`config.mk`:
```
export PLATFORM = ihp-sg13g2
export DESIGN_NAME = amt_recovery_ctrl_flat
export DESIGN_NICKNAME = d
export VERILOG_FILES = /design/src/rtl/amt_recovery_ctrl_pkg.sv /design/src/rtl/amt_recovery_ctrl_if.sv /design/src/rtl/amt_recovery_ctrl.sv /design/src/flat_wrapper.sv
export SDC_FILE = /design/constraint.sdc
export NUM_CORES = 1
export LEC_CHECK = 0
export ABC_AREA = 1
export BUFFER_PORTS_ARGS = -buffer_cell sg13g2_buf_2
export CORE_ASPECT_RATIO = 0.8
export CORE_UTILIZATION = 33
export CTS_CLUSTER_DIAMETER = 150
export CTS_CLUSTER_SIZE = 4
export DETAILED_ROUTE_END_ITERATION = 12
export HOLD_SLACK_MARGIN = 0.08
export PLACE_DENSITY = 0.78
export SKIP_CTS_REPAIR_TIMING = 1
export SYNTH_ARGS = -nofsm -noshare
export SYNTH_HDL_FRONTEND = slang
export SYNTH_SLANG_ARGS = --single-unit
```
`constraint.sdc`:
```
create_clock -name clk -period 0.9 [get_ports clk]
set_clock_uncertainty 0.05 [all_clocks]
set_input_delay 0.045 -clock clk [delete_from_list [all_inputs] [get_ports clk]]
set_output_delay 0.045 -clock clk [all_outputs]
set_load 0.02 [all_outputs]
```
`src/rtl/amt_recovery_ctrl_pkg.sv`:
```
// Shared definitions for the architectural-to-speculative map recovery path.
// Holds the map-table geometry, the recovery sequencer state encoding and
// the {logical index, physical tag} packet exchanged between the
// ArchMapTable read side and the Rename Map Table write side.
package amt_pkg;

  localparam int NUM_LOG_REGS = 34;  // RMT/AMT entries
  localparam int LOG_W        = 6;   // logical-register index width
  localparam int PHYS_W       = 7;   // physical-register tag width
  localparam int COMMIT_WIDTH = 4;   // RMT write ports / copy group size

  typedef enum logic [1:0] {
    IDLE  = 2'd0,
    DRAIN = 2'd1,
    COPY  = 2'd2,
    DONE  = 2'd3
  } rec_state_e;

  typedef struct packed {
    logic [LOG_W-1:0]  log_idx;
    logic [PHYS_W-1:0] phys_tag;
  } map_pkt_t;

endpackage

```
`src/rtl/amt_recovery_ctrl_if.sv`:
```
// Bundle between the recovery sequencer and its neighbours: ActiveList
// (request / commit-in-flight / commit stall), ArchMapTable read ports and
// Rename Map Table write ports, one lane per commit slot.
//   master : the recovery controller (drives addresses, write enables, packets,
//            stall/busy/done; receives request, in-flight, read data, ready)
//   slave  : the surrounding pipeline / map tables
interface amt_recovery_ctrl_if #(
  parameter int LOG_W  = amt_pkg::LOG_W,
  parameter int PHYS_W = amt_pkg::PHYS_W,
  parameter int LANES  = amt_pkg::COMMIT_WIDTH
);
  import amt_pkg::*;

  logic                                recoverReq_i;
  logic                                commitInFlight_i;
  logic                                commitStall_o;
  logic [LANES-1:0][LOG_W-1:0]         amtRdAddr_o;
  logic [LANES-1:0][PHYS_W-1:0]        amtRdData_i;
  logic                                rmtReady_i;
  logic [LANES-1:0]                    rmtWe_o;
  logic [LANES-1:0][LOG_W+PHYS_W-1:0]  rmtPacket_o;
  logic                                recoverBusy_o;
  logic                                recoverDone_o;

  modport master (
    input  recoverReq_i, commitInFlight_i, amtRdData_i, rmtReady_i,
    output commitStall_o, amtRdAddr_o, rmtWe_o, rmtPacket_o,
           recoverBusy_o, recoverDone_o
  );

  modport slave (
    output recoverReq_i, commitInFlight_i, amtRdData_i, rmtReady_i,
    input  commitStall_o, amtRdAddr_o, rmtWe_o, rmtPacket_o,
           recoverBusy_o, recoverDone_o
  );

endinterface

```
`src/rtl/amt_recovery_ctrl.sv`:
```
// Recovery sequencer: after an exception or mispredict it stalls commit,
// waits for in-flight AMT writes to land, then copies every AMT entry into
// the RMT in groups of COMMIT_WIDTH, honouring RMT backpressure.
// Ports:
//   clk   - clock
//   reset - synchronous, active-high reset
//   bus   - amt_recovery_ctrl_if.master: recoverReq_i, commitInFlight_i,
//           commitStall_o, amtRdAddr_o[k], amtRdData_i[k], rmtReady_i,
//           rmtWe_o[k], rmtPacket_o[k], recoverBusy_o, recoverDone_o
module amt_recovery_ctrl #(
  parameter int NUM_LOG_REGS = amt_pkg::NUM_LOG_REGS,
  parameter int LOG_W        = amt_pkg::LOG_W,
  parameter int PHYS_W       = amt_pkg::PHYS_W
) (
  input  logic                clk,
  input  logic                reset,
  amt_recovery_ctrl_if.master bus
);
  import amt_pkg::*;

  // One extra bit so cnt+k and cnt+GROUP never wrap near the table end.
  localparam logic [LOG_W:0] NREGS = (LOG_W+1)'(NUM_LOG_REGS);
  localparam logic [LOG_W:0] GROUP = (LOG_W+1)'(COMMIT_WIDTH);

  rec_state_e     state_q, state_d;
  logic [LOG_W:0] cnt_q, cnt_d;
  logic [LOG_W:0] cnt_next;
  logic           in_copy;

  assign cnt_next = cnt_q + GROUP;
  assign in_copy  = (state_q == COPY);

  always_ff @(posedge clk) begin
    if (reset) begin
      state_q <= IDLE;
      cnt_q   <= '0;
    end else begin
      state_q <= state_d;
      cnt_q   <= cnt_d;
    end
  end

  // A new request in any busy state restarts the whole pass from DRAIN so
  // the aborted pass never reports completion.
  always_comb begin
    state_d = state_q;
    cnt_d   = cnt_q;
    case (state_q)
      IDLE: begin
        if (bus.recoverReq_i) begin
          state_d = DRAIN;
          cnt_d   = '0;
        end
      end
      DRAIN: begin
        if (bus.recoverReq_i) begin
          cnt_d = '0;
        end else if (!bus.commitInFlight_i) begin
          state_d = COPY;
        end
      end
      COPY: begin
        if (bus.recoverReq_i) begin
          state_d = DRAIN;
          cnt_d   = '0;
        end else if (bus.rmtReady_i) begin
          cnt_d = cnt_next;
          if (cnt_next >= NREGS) begin
            state_d = DONE;
          end
        end
      end
      DONE: begin
        if (bus.recoverReq_i) begin
          state_d = DRAIN;
          cnt_d   = '0;
        end else begin
          state_d = IDLE;
        end
      end
      default: begin
        state_d = IDLE;
        cnt_d   = '0;
      end
    endcase
  end

  assign bus.commitStall_o = (state_q != IDLE);
  assign bus.recoverBusy_o = (state_q != IDLE);
  assign bus.recoverDone_o = (state_q == DONE);

  // Per-lane read address / write enable / packet. Lanes past the last
  // logical register stay silent, which yields the partial final group.
  for (genvar k = 0; k < COMMIT_WIDTH; k++) begin : g_lane
    logic [LOG_W:0] idx;
    logic           lane_ok;

    assign idx     = cnt_q + (LOG_W+1)'(k);
    assign lane_ok = in_copy && (idx < NREGS);

    assign bus.amtRdAddr_o[k] = lane_ok ? idx[LOG_W-1:0] : '0;
    assign bus.rmtWe_o[k]     = lane_ok && bus.rmtReady_i;
    assign bus.rmtPacket_o[k] = bus.rmtWe_o[k] ? {bus.amtRdAddr_o[k], bus.amtRdData_i[k]}
                                               : '0;
  end

endmodule

```
`src/flat_wrapper.sv`:
```
// flat-port wrapper written by rule: the top's interface ports become plain ports
module amt_recovery_ctrl_flat import amt_pkg::*;
#(
  parameter int NUM_LOG_REGS = amt_pkg::NUM_LOG_REGS,
  parameter int LOG_W        = amt_pkg::LOG_W,
  parameter int PHYS_W       = amt_pkg::PHYS_W
)
  (clk, reset, bus_recoverReq_i, bus_commitInFlight_i, bus_amtRdData_i, bus_rmtReady_i, bus_commitStall_o, bus_amtRdAddr_o, bus_rmtWe_o, bus_rmtPacket_o, bus_recoverBusy_o, bus_recoverDone_o);
  amt_recovery_ctrl_if #(.LOG_W(LOG_W), .PHYS_W(PHYS_W), .LANES(COMMIT_WIDTH)) bus_i ();
  input  logic clk;
  input  logic reset;
  input wire logic [$bits(bus_i.recoverReq_i)-1:0] bus_recoverReq_i;
  input wire logic [$bits(bus_i.commitInFlight_i)-1:0] bus_commitInFlight_i;
  input wire logic [$bits(bus_i.amtRdData_i)-1:0] bus_amtRdData_i;
  input wire logic [$bits(bus_i.rmtReady_i)-1:0] bus_rmtReady_i;
  output wire logic [$bits(bus_i.commitStall_o)-1:0] bus_commitStall_o;
  output wire logic [$bits(bus_i.amtRdAddr_o)-1:0] bus_amtRdAddr_o;
  output wire logic [$bits(bus_i.rmtWe_o)-1:0] bus_rmtWe_o;
  output wire logic [$bits(bus_i.rmtPacket_o)-1:0] bus_rmtPacket_o;
  output wire logic [$bits(bus_i.recoverBusy_o)-1:0] bus_recoverBusy_o;
  output wire logic [$bits(bus_i.recoverDone_o)-1:0] bus_recoverDone_o;
  assign bus_i.recoverReq_i = bus_recoverReq_i;
  assign bus_i.commitInFlight_i = bus_commitInFlight_i;
  assign bus_i.amtRdData_i = bus_amtRdData_i;
  assign bus_i.rmtReady_i = bus_rmtReady_i;
  assign bus_commitStall_o = bus_i.commitStall_o;
  assign bus_amtRdAddr_o = bus_i.amtRdAddr_o;
  assign bus_rmtWe_o = bus_i.rmtWe_o;
  assign bus_rmtPacket_o = bus_i.rmtPacket_o;
  assign bus_recoverBusy_o = bus_i.recoverBusy_o;
  assign bus_recoverDone_o = bus_i.recoverDone_o;
  amt_recovery_ctrl #(.NUM_LOG_REGS(NUM_LOG_REGS), .LOG_W(LOG_W), .PHYS_W(PHYS_W)) u_core (.clk(clk), .reset(reset), .bus(bus_i));
endmodule
```
======== Word-level counts from Yosys, hierarchy flattened ========
Index checks and enable logic that the tools add are counted.
storage, ports and cells
  word-level logic and storage cells ...... 53
  input port bits ......................... 33
  flip-flop bits (word level) ............. 9
  output and inout port bits .............. 83
operators by class
  reductions and logical operators ........ 13
  order comparisons ....................... 5
  add/subtract/negate cells ............... 4
  multiplexer cells ....................... 20
  equal/unequal tests ..................... 9
operators with widths
  cell                                                  number
  2-to-1 mux 13 bit                                     4
  < comparator 7 x 6 -> 1 bit (second input constant)   4
  2-to-1 mux 6 bit                                      4
  2-to-1 mux 7 bit                                      3
  adder 7 x 2 -> 7 bit (second input constant)          2
  one-hot mux 7 bit (2 select lines)                    1
  2-to-1 mux 2 bit                                      6
  logical AND 1 bit                                     8
  one-hot mux 2 bit (4 select lines)                    1
  adder 7 x 1 -> 7 bit (second input constant)          1
  adder 7 x 3 -> 7 bit (second input constant)          1
  >= comparator 7 x 6 -> 1 bit (second input constant)  1
  != test 2 bit (second input constant)                 3
  != test 3 bit (second input constant)                 2
  AND reduction 5 bit                                   1
  equality test 2 bit (second input constant)           2
  OR reduction 3 bit                                    1
  equality test 2 x 1 -> 1 bit (second input constant)  1
  zero test 2 bit                                       1
  != test 2 x 1 -> 1 bit (second input constant)        1
  AND reduction 2 bit                                   1
  nonzero test 2 bit                                    1
  2-to-1 mux 1 bit                                      1

======== Logic depth before layout (Yosys ltp) ========
Gate-level depths: netlist of the first run.
  word-level depth ........................ 6
  depth in mapped cells ................... 10
  gate-level depth less buffers ........... 8

======== Worst setup path before layout of the first run ========
Ideal clock, no wire load.
  kind .................................... flip-flop to output port
  from .................................... reg u_core.state_q[1]
  to ...................................... out bus_rmtPacket_o[35]
  slack ................................... -454 ps
  data required time ...................... 805 ps
  buffers on the path ..................... 2
  arrival ................................. 1259 ps
  cell stages (with the launch flop) ...... 9
  cell sequence ........................... dfrbpq_1 inv_4 nor2_2 nand2_2 nor2_1 inv_2 buf_2 nor2_1 buf_1
between the ends
  word-level cells in the longest chain between the ends .. 4
  elaborated cells between the ends (all ways) .. 5
  those cells by class .................... eq/ne (1); mux (2); reduce/logical (2)
ends and longest elaborated chain
  what                                                          RTL line                                            source
  from (decl)                                                   amt_recovery_ctrl.sv:25                             rec_state_e state_q, state_d;
  from (signal assigned)                                        amt_recovery_ctrl.sv:38                             state_q <= state_d;
  equality test 2 bit (*)                                       amt_recovery_ctrl.sv:31                             assign in_copy = (state_q == COPY);
  logical AND 1 bit (*)                                         amt_recovery_ctrl.sv:99                             assign lane_ok = in_copy && (idx < NREGS);
  2-to-1 mux 6 bit / logical AND 1 bit (equally long branches)  amt_recovery_ctrl.sv:101, amt_recovery_ctrl.sv:102
  2-to-1 mux 13 bit (*)                                         amt_recovery_ctrl.sv:103                            assign bus.rmtPacket_o[k] = bus.rmtWe_o[k] ? {bus.amtRdAddr_o[k], bus.amtRdData_i[k]}
  to (decl)                                                     flat_wrapper.sv:19                                  output wire logic [$bits(bus_i.rmtPacket_o)-1:0] bus_rmtPacket_o;
Every way passes the cells marked *; elsewhere a longest branch is shown, timed or not.

======== Worst setup path after layout of the first run ========
  from .................................... reg u_core.state_q[1]
  to ...................................... out bus_rmtPacket_o[37]
The elaborated chain is that of the path after synthesis.

==> results.toml, run 1 <==
[timing]
rsz0062_at_grt = "yes"
drv_fanout = 0
finalWorstSetupSlack_ns = -0.373
slew_headroom = 0.936
clock.fmax_ghz = 0.785
final-hold-violation-count = 0
finalCritPeriodShare = 1.41
tightest_slew_ns = 0.160
finalSetupViolations = 74
finalCriticalPeriod_ns = 1.27
maxSlewViolCount = 0

[floorplan]
io_pins = 116
start_util = 0.345
dieArea_sq_mm = 0.0111
taps = 0
die_w_um = 114
die_y_um = 97.9
row_count = 16
core-area_sq_mm = 0.00473

[cells_and_area]
final_util = 0.722
layout.cells.most_common = "buf_2"
drive_above_1_share = 0.641
area_growth_pct = 109
instances_no_fill = 290
fin_area_sq_mm = 0.00342
fill_cells = 202
layout_common_cells = "buf_2 (90), buf_8 (26), nor2b_2 (25), buf_1 (22), nor2_2 (20)"
antennaDiodeCount = 0
finalNetCount = 324

[power_and_ir_drop]
p_comb_frac = 0.327
vdd_drop_max_v = 0.00450
power_density_mw_per_mm2 = 283
intPower_mw = 0.723
p_clk_frac = 0.223
seqPwrFrac = 0.450
swShare = 0.251
p_switching_mw = 0.242
p_leak_nw = 127

[global_routing]
grt_max_degree = 9
track_usage = 0.0673
grt_pass1_wl_mm = 8.40
overflow = 0
grt_pass1_vias = 1262
antenna_found_initial = 0

[placement]
routabilityCongestion = 0.458
dpl-instance-area_sq_mm = 0.00275
place_ws_ns = -0.0865
dp_cells = 274
post-dp-hpwl_mm = 5.06
io_buffer_count = 103

[clock_tree]
cts_root_buf = "buf_4"
cts_buffer_depth = 2
cts_buffers = 3
cts_num_sinks = 7
cts_tree = "done"
cts_max_level = 1
clock_latency_ns = 0.16
clk_pin_slew_ns = 0.04

[worst_setup_path]
critical_path_class = "flip-flop to primary output"
worstSetupEndpointType = "primary output"
r2r_cells = 10
critical_path.startpoint_type = "flip-flop"
critPathTopFamily = "simple AND/OR/NAND/NOR gates"
cpPeakStageDelay_ns = 0.20
cp_max_fo = 4
slowest_stage = "dfrbpq_2"
regToRegStartpoint = "u_core.state_q[1]$_SDFFE_PP0P_"
worst_ep_arrival_time_ns = 1.18
crit_buf_inv = 4
cp_cell_sequence = "inv_4 -> nor2_2 -> inv_2 -> nor3_2 -> o21ai_1 -> nand2_2 -> nand2_2 -> buf_4 -> nor2_2 -> buf_2"
r2r_setup_slack_ns = -0.25
required_ns = 0.81
r2r_end = "u_core.cnt_q[6]$_SDFFE_PP0P_"

[min_path]
hp-start = "reset"
hold_class = "input port to flip-flop"
hold_path_end = "u_core.cnt_q[4]$_SDFFE_PP0P_"
hold_depth = 4

[run_status]
violations = "setup timing"
status = "finished, violations left"

[job]
drv_cap = 0

[drt]
routed_wl_mm = 7.34
dr.pass1.iters = 4
viasPerCell = 4.70
drt_iter0_drc = 160
vias = 1364
wl_metal3_mm = 2.66
dr_wl_metal4_um = 372
drc = 0
drt-metal2-wl_mm = 4.31
drtAntennaViolNets = 0
wl_per_cell_um = 25.3

[synthesis]
synth_warnings = 1
ys_types = 21
syn_avg_cell_area_sq_um = 10.4
synth_area_sq_mm = 0.00163
synthCells = 157
yosys_register_bits = 7
yosysSeqAreaShare = 0.210
-- state kept, by name, indices dropped and copies added (netlist names) --
register,cells
u_core.state_q,2
u_core.cnt_q,5
-- cells in the mapped netlist --
library cell,n,area share
a21oi_1,7,0.039
buf_1,31,0.14
buf_2,1,0.0056
buf_8,2,0.029
dfrbpq_1,7,0.21
inv_1,17,0.057
inv_2,3,0.013
inv_4,2,0.013
nand2_1,13,0.058
nand2_2,4,0.027
nand3_1,2,0.011
nand4_1,1,0.0067
nor2_1,19,0.085
nor2_2,7,0.047
nor2b_1,18,0.10
nor2b_2,12,0.093
nor3_1,4,0.022
nor3_2,2,0.020
o21ai_1,3,0.017
tiehi,1,0.0044
tielo,1,0.0044
-- how the worst max path moves through the flow --
stage	depth (start not counted)	end	from	slack, ns
after floorplan	10	bus_rmtPacket_o[37]	u_core.state_q[1]$_SDFFE_PP0P_	-0.25
after global placement	9	u_core.cnt_q[6]$_SDFFE_PP0P_	u_core.state_q[1]$_SDFFE_PP0P_	-0.07
after detailed placement	9	u_core.cnt_q[6]$_SDFFE_PP0P_	u_core.state_q[1]$_SDFFE_PP0P_	-0.09
after CTS	10	bus_rmtPacket_o[24]	u_core.state_q[1]$_SDFFE_PP0P_	-0.27
after global routing	10	bus_rmtPacket_o[50]	u_core.state_q[1]$_SDFFE_PP0P_	-0.46
final	10	bus_rmtPacket_o[37]	u_core.state_q[1]$_SDFFE_PP0P_	-0.37
-- worst register-to-register path, delay by kind of cell, from the launching register on --
family | cells | stage delay [ns]
and+or+nand+nor | 6 | 0.46
DFF | 1 | 0.20
buffers and inverters | 4 | 0.30
-- routing by layer --
| metal | GRT usage | part of all wire | vias up |
|---|---|---|---|
| Metal1 | - | - | 691 |
| Metal2 | 0.174 | 0.59 | 625 |
| Metal3 | 0.103 | 0.36 | 48 |
| Metal4 | 0 | 0.051 | 0 |
| Metal5 | 0 | 0 | - |
-- power by group through the flow --
stage	Clock (mW)	Sequential, mW	Combinational [mW]
after global placement	0	0.439	0.254
after CTS	0.207	0.434	0.257
after global routing	0.233	0.434	0.336
after detailed placement	0	0.439	0.256
after floorplan	0	0.441	0.169
final	0.215	0.434	0.316
-- cells by family (layout without fill, tap and decap cells) --
group,after synthesis,count (layout),share of synthesized area
AO/OA/AOI/OAI,10,10,0.0556
buffers and inverters,56,172,0.256
flip-flops,7,7,0.210
other,2,19,0.00890
AND/OR/NAND/NOR,82,82,0.469
-- per-stage QoR --
step | hold WS (ns) | power [mW] | setup TNS, ns
after global routing | 0.124 | 1.00 | -24.72
after CTS | -0.0403 | 0.899 | -13.22
final | 0.108 | 0.966 | -19.74
after global placement | 0.134 | 0.693 | -1.37
after floorplan | 0.0477 | 0.610 | -5.62
after detailed placement | 0.129 | 0.695 | -2.42
-- cell type report --
class | instances | area [sq um] | area share
clock buffer | 3 | 43.5 | 0.0127
tie | 19 | 138 | 0.0404
multi-input combinational | 92 | 969 | 0.284
clock inverter | 1 | 5.44 | 0.00159
timing repair buffer | 146 | 1770 | 0.519
sequential | 7 | 347 | 0.101
inverter | 22 | 142 | 0.0414
(Power assumes the default switching activity.)
==> run 2, diff against run 1 <==
Settings changed: ABC_AREA 1 to default, CELL_PAD_IN_SITES_DETAIL_PLACEMENT from default to 0, CELL_PAD_IN_SITES_GLOBAL_PLACEMENT from default to 1, CORE_UTILIZATION 33 to 21.
==> results.toml, run 2 <==
[run_status]
status = "finished, violations left"
violations = "setup timing"

[synthesis]
synthFlopType = "dfrbpq_1"
netlist_top_cells_area = "dfrbpq_1 (21%), and2_1 (15%), buf_1 (14%)"
synth_simple_gate_area_frac = 0.442
syn_avg_cell_area_sq_um = 10.7
synth_compound_area_frac = 0.0572
synth_comb_area_leader = "simple AND/OR/NAND/NOR gates"
ys_top_cells_by_count = "buf_1 (32), and2_1 (28), nor3_1 (20), inv_1 (18), nor2_1 (8)"
synth_top_area_cell = "dfrbpq_1"
yosys-mux-area-fraction = 0
synth_top_area_frac = 0.208
yosys_register_bits = 7
yosysSeqAreaShare = 0.208
synth_warnings = 1
synthCells = 154
synth_xor_area_frac = 0.00880
yosysMostFrequentCell = "buf_1"
synth_area_sq_mm = 0.00165
ys_types = 28

[drt]
viasPerCell = 4.40
dr_wl_metal4_um = 10
wl_per_cell_um = 22.6
drtAntennaViolNets = 0
drc = 0
vias = 1236
routed_wl_mm = 6.34
drt_iter0_drc = 58
drt-metal2-wl_mm = 4.05
dr.pass1.iters = 4
wl_metal3_mm = 2.28

[worst_setup_path]
regToRegStartpoint = "u_core.state_q[0]$_SDFFE_PP0P_"
startpoint = "u_core.state_q[0]$_SDFFE_PP0P_"
r2r_setup_slack_ns = -0.09
critical_path_class = "flip-flop to primary output"
r2r_cells = 7
critical_path.startpoint_type = "flip-flop"
worstSetupEndpointType = "primary output"
cp_max_fo = 5
worst_ep_arrival_time_ns = 1.04
r2r_end = "u_core.cnt_q[3]$_SDFFE_PP0P_"
critPathCapture = "bus_rmtPacket_o[50]"
required_ns = 0.81

[floorplan]
die_y_um = 114
row_count = 20
core-area_sq_mm = 0.00744
die_w_um = 134
start_util = 0.222
taps = 0
io_pins = 116
dieArea_sq_mm = 0.0153

[clock_tree]
cts_buffers = 3
cts_max_level = 1
cts_num_sinks = 7
clock_latency_ns = 0.16
cts_buffer_depth = 2
cts_root_buf = "buf_4"
clk_pin_slew_ns = 0.03
cts_tree = "done"

[global_routing]
grt_max_degree = 9
track_usage = 0.0472
overflow = 0
grt_pass1_vias = 1216
antenna_found_initial = 0
grt_pass1_wl_mm = 7.96

[timing]
rsz0062_at_grt = "yes"
maxSlewViolCount = 0
finalSetupViolations = 74
slew_headroom = 0.917
timing.hold.ws_ns = 0.0815
tightest_slew_ns = 0.209
finalCriticalPeriod_ns = 1.14
final-hold-violation-count = 0
drv_fanout = 0
finalCritPeriodShare = 1.26
clock.fmax_ghz = 0.881
finalWorstSetupSlack_ns = -0.235
tns_ns = -13.63

[min_path]
hold_class = "input port to flip-flop"

[placement]
dpl-instance-area_sq_mm = 0.00272
place_ws_ns = -0.0791
io_buffer_count = 103
routabilityCongestion = 0.473
post-dp-hpwl_mm = 5.11

[cells_and_area]
antennaDiodeCount = 0
layout_common_cells = "buf_2 (88), buf_8 (30), and2_2 (22), nor3_2 (20)"
fin_area_sq_mm = 0.00353
layout.cells.most_common = "buf_2"
area_growth_pct = 114
largest_register_ffs = 5
largest-register = "u_core.cnt_q"
top_regs = "u_core.cnt_q (5), u_core.state_q (2)"
drive_above_1_share = 0.655
finalNetCount = 315

[power_and_ir_drop]
power_density_mw_per_mm2 = 233
vdd_drop_max_v = 0.00359
p_total_mw = 0.820
p_leak_nw = 284

[job]
drv_cap = 0
run 2: final cells by class:
type                    count  area [sq um]
fillers                   451          3910
repair buffers            146          1840
multi-input cells          87          1050
flip-flops and latches      7           352
tie cells                  19           138
inverters                  18          98.0
clock buffers               3          43.5
clock inverters             1          5.44
run 2: kinds of logic (layout without fill, tap and decap cells):
kind of cell / after synthesis / after routing
compound gates: 10 / 10
xor+xnor: 1 / 1
buf+inv: 58 / 168
flops: 7 / 7
other cells: 2 / 19
simple gates: 76 / 76
run 2: worst min-delay path by stage:
stage	from	endpoint	slack, ns	depth (start not counted)
floorplan	reset	u_core.state_q[1]$_SDFFE_PP0P_	0.12	2
global placement	bus_recoverReq_i	u_core.state_q[1]$_SDFFE_PP0P_	0.21	3
detailed placement	bus_recoverReq_i	u_core.state_q[1]$_SDFFE_PP0P_	0.20	3
CTS	bus_recoverReq_i	u_core.state_q[1]$_SDFFE_PP0P_	0.03	3
global route	bus_recoverReq_i	u_core.state_q[0]$_SDFFE_PP0P_	0.08	4
finish	bus_recoverReq_i	u_core.state_q[0]$_SDFFE_PP0P_	0.08	4
run 2: metrics by stage:
stage          std cells  utilization
2_1_floorplan        171            -
3_3_place_gp         264        0.366
3_5_place_dp         264        0.366
4_1_cts              268        0.372
5_1_grt              281        0.474
6_report             281        0.474
run 2: critical path: stages, from the launching register on:
cell and delay, ns:
dfrbpq_2 0.18, nand2b_2 0.14, nor4_2 0.17, buf_2 0.15, and2_2 0.13, buf_2 0.11
run 2: report_power, final:
part	switching, mW	internal, mW	total, mW
Combinational	0.0897	0.0970	0.187
Clock	0.0796	0.125	0.205
Sequential	0.00123	0.427	0.428
run 2: metal layers:
| metal | share of wire | up-vias | track usage |
|---|---|---|---|
| Metal3 | 0.36 | 5 | 0.0670 |
| Metal1 | - | 692 | - |
| Metal5 | 0 | - | 0 |
| Metal2 | 0.64 | 539 | 0.130 |
| Metal4 | 0.0016 | 0 | 0 |
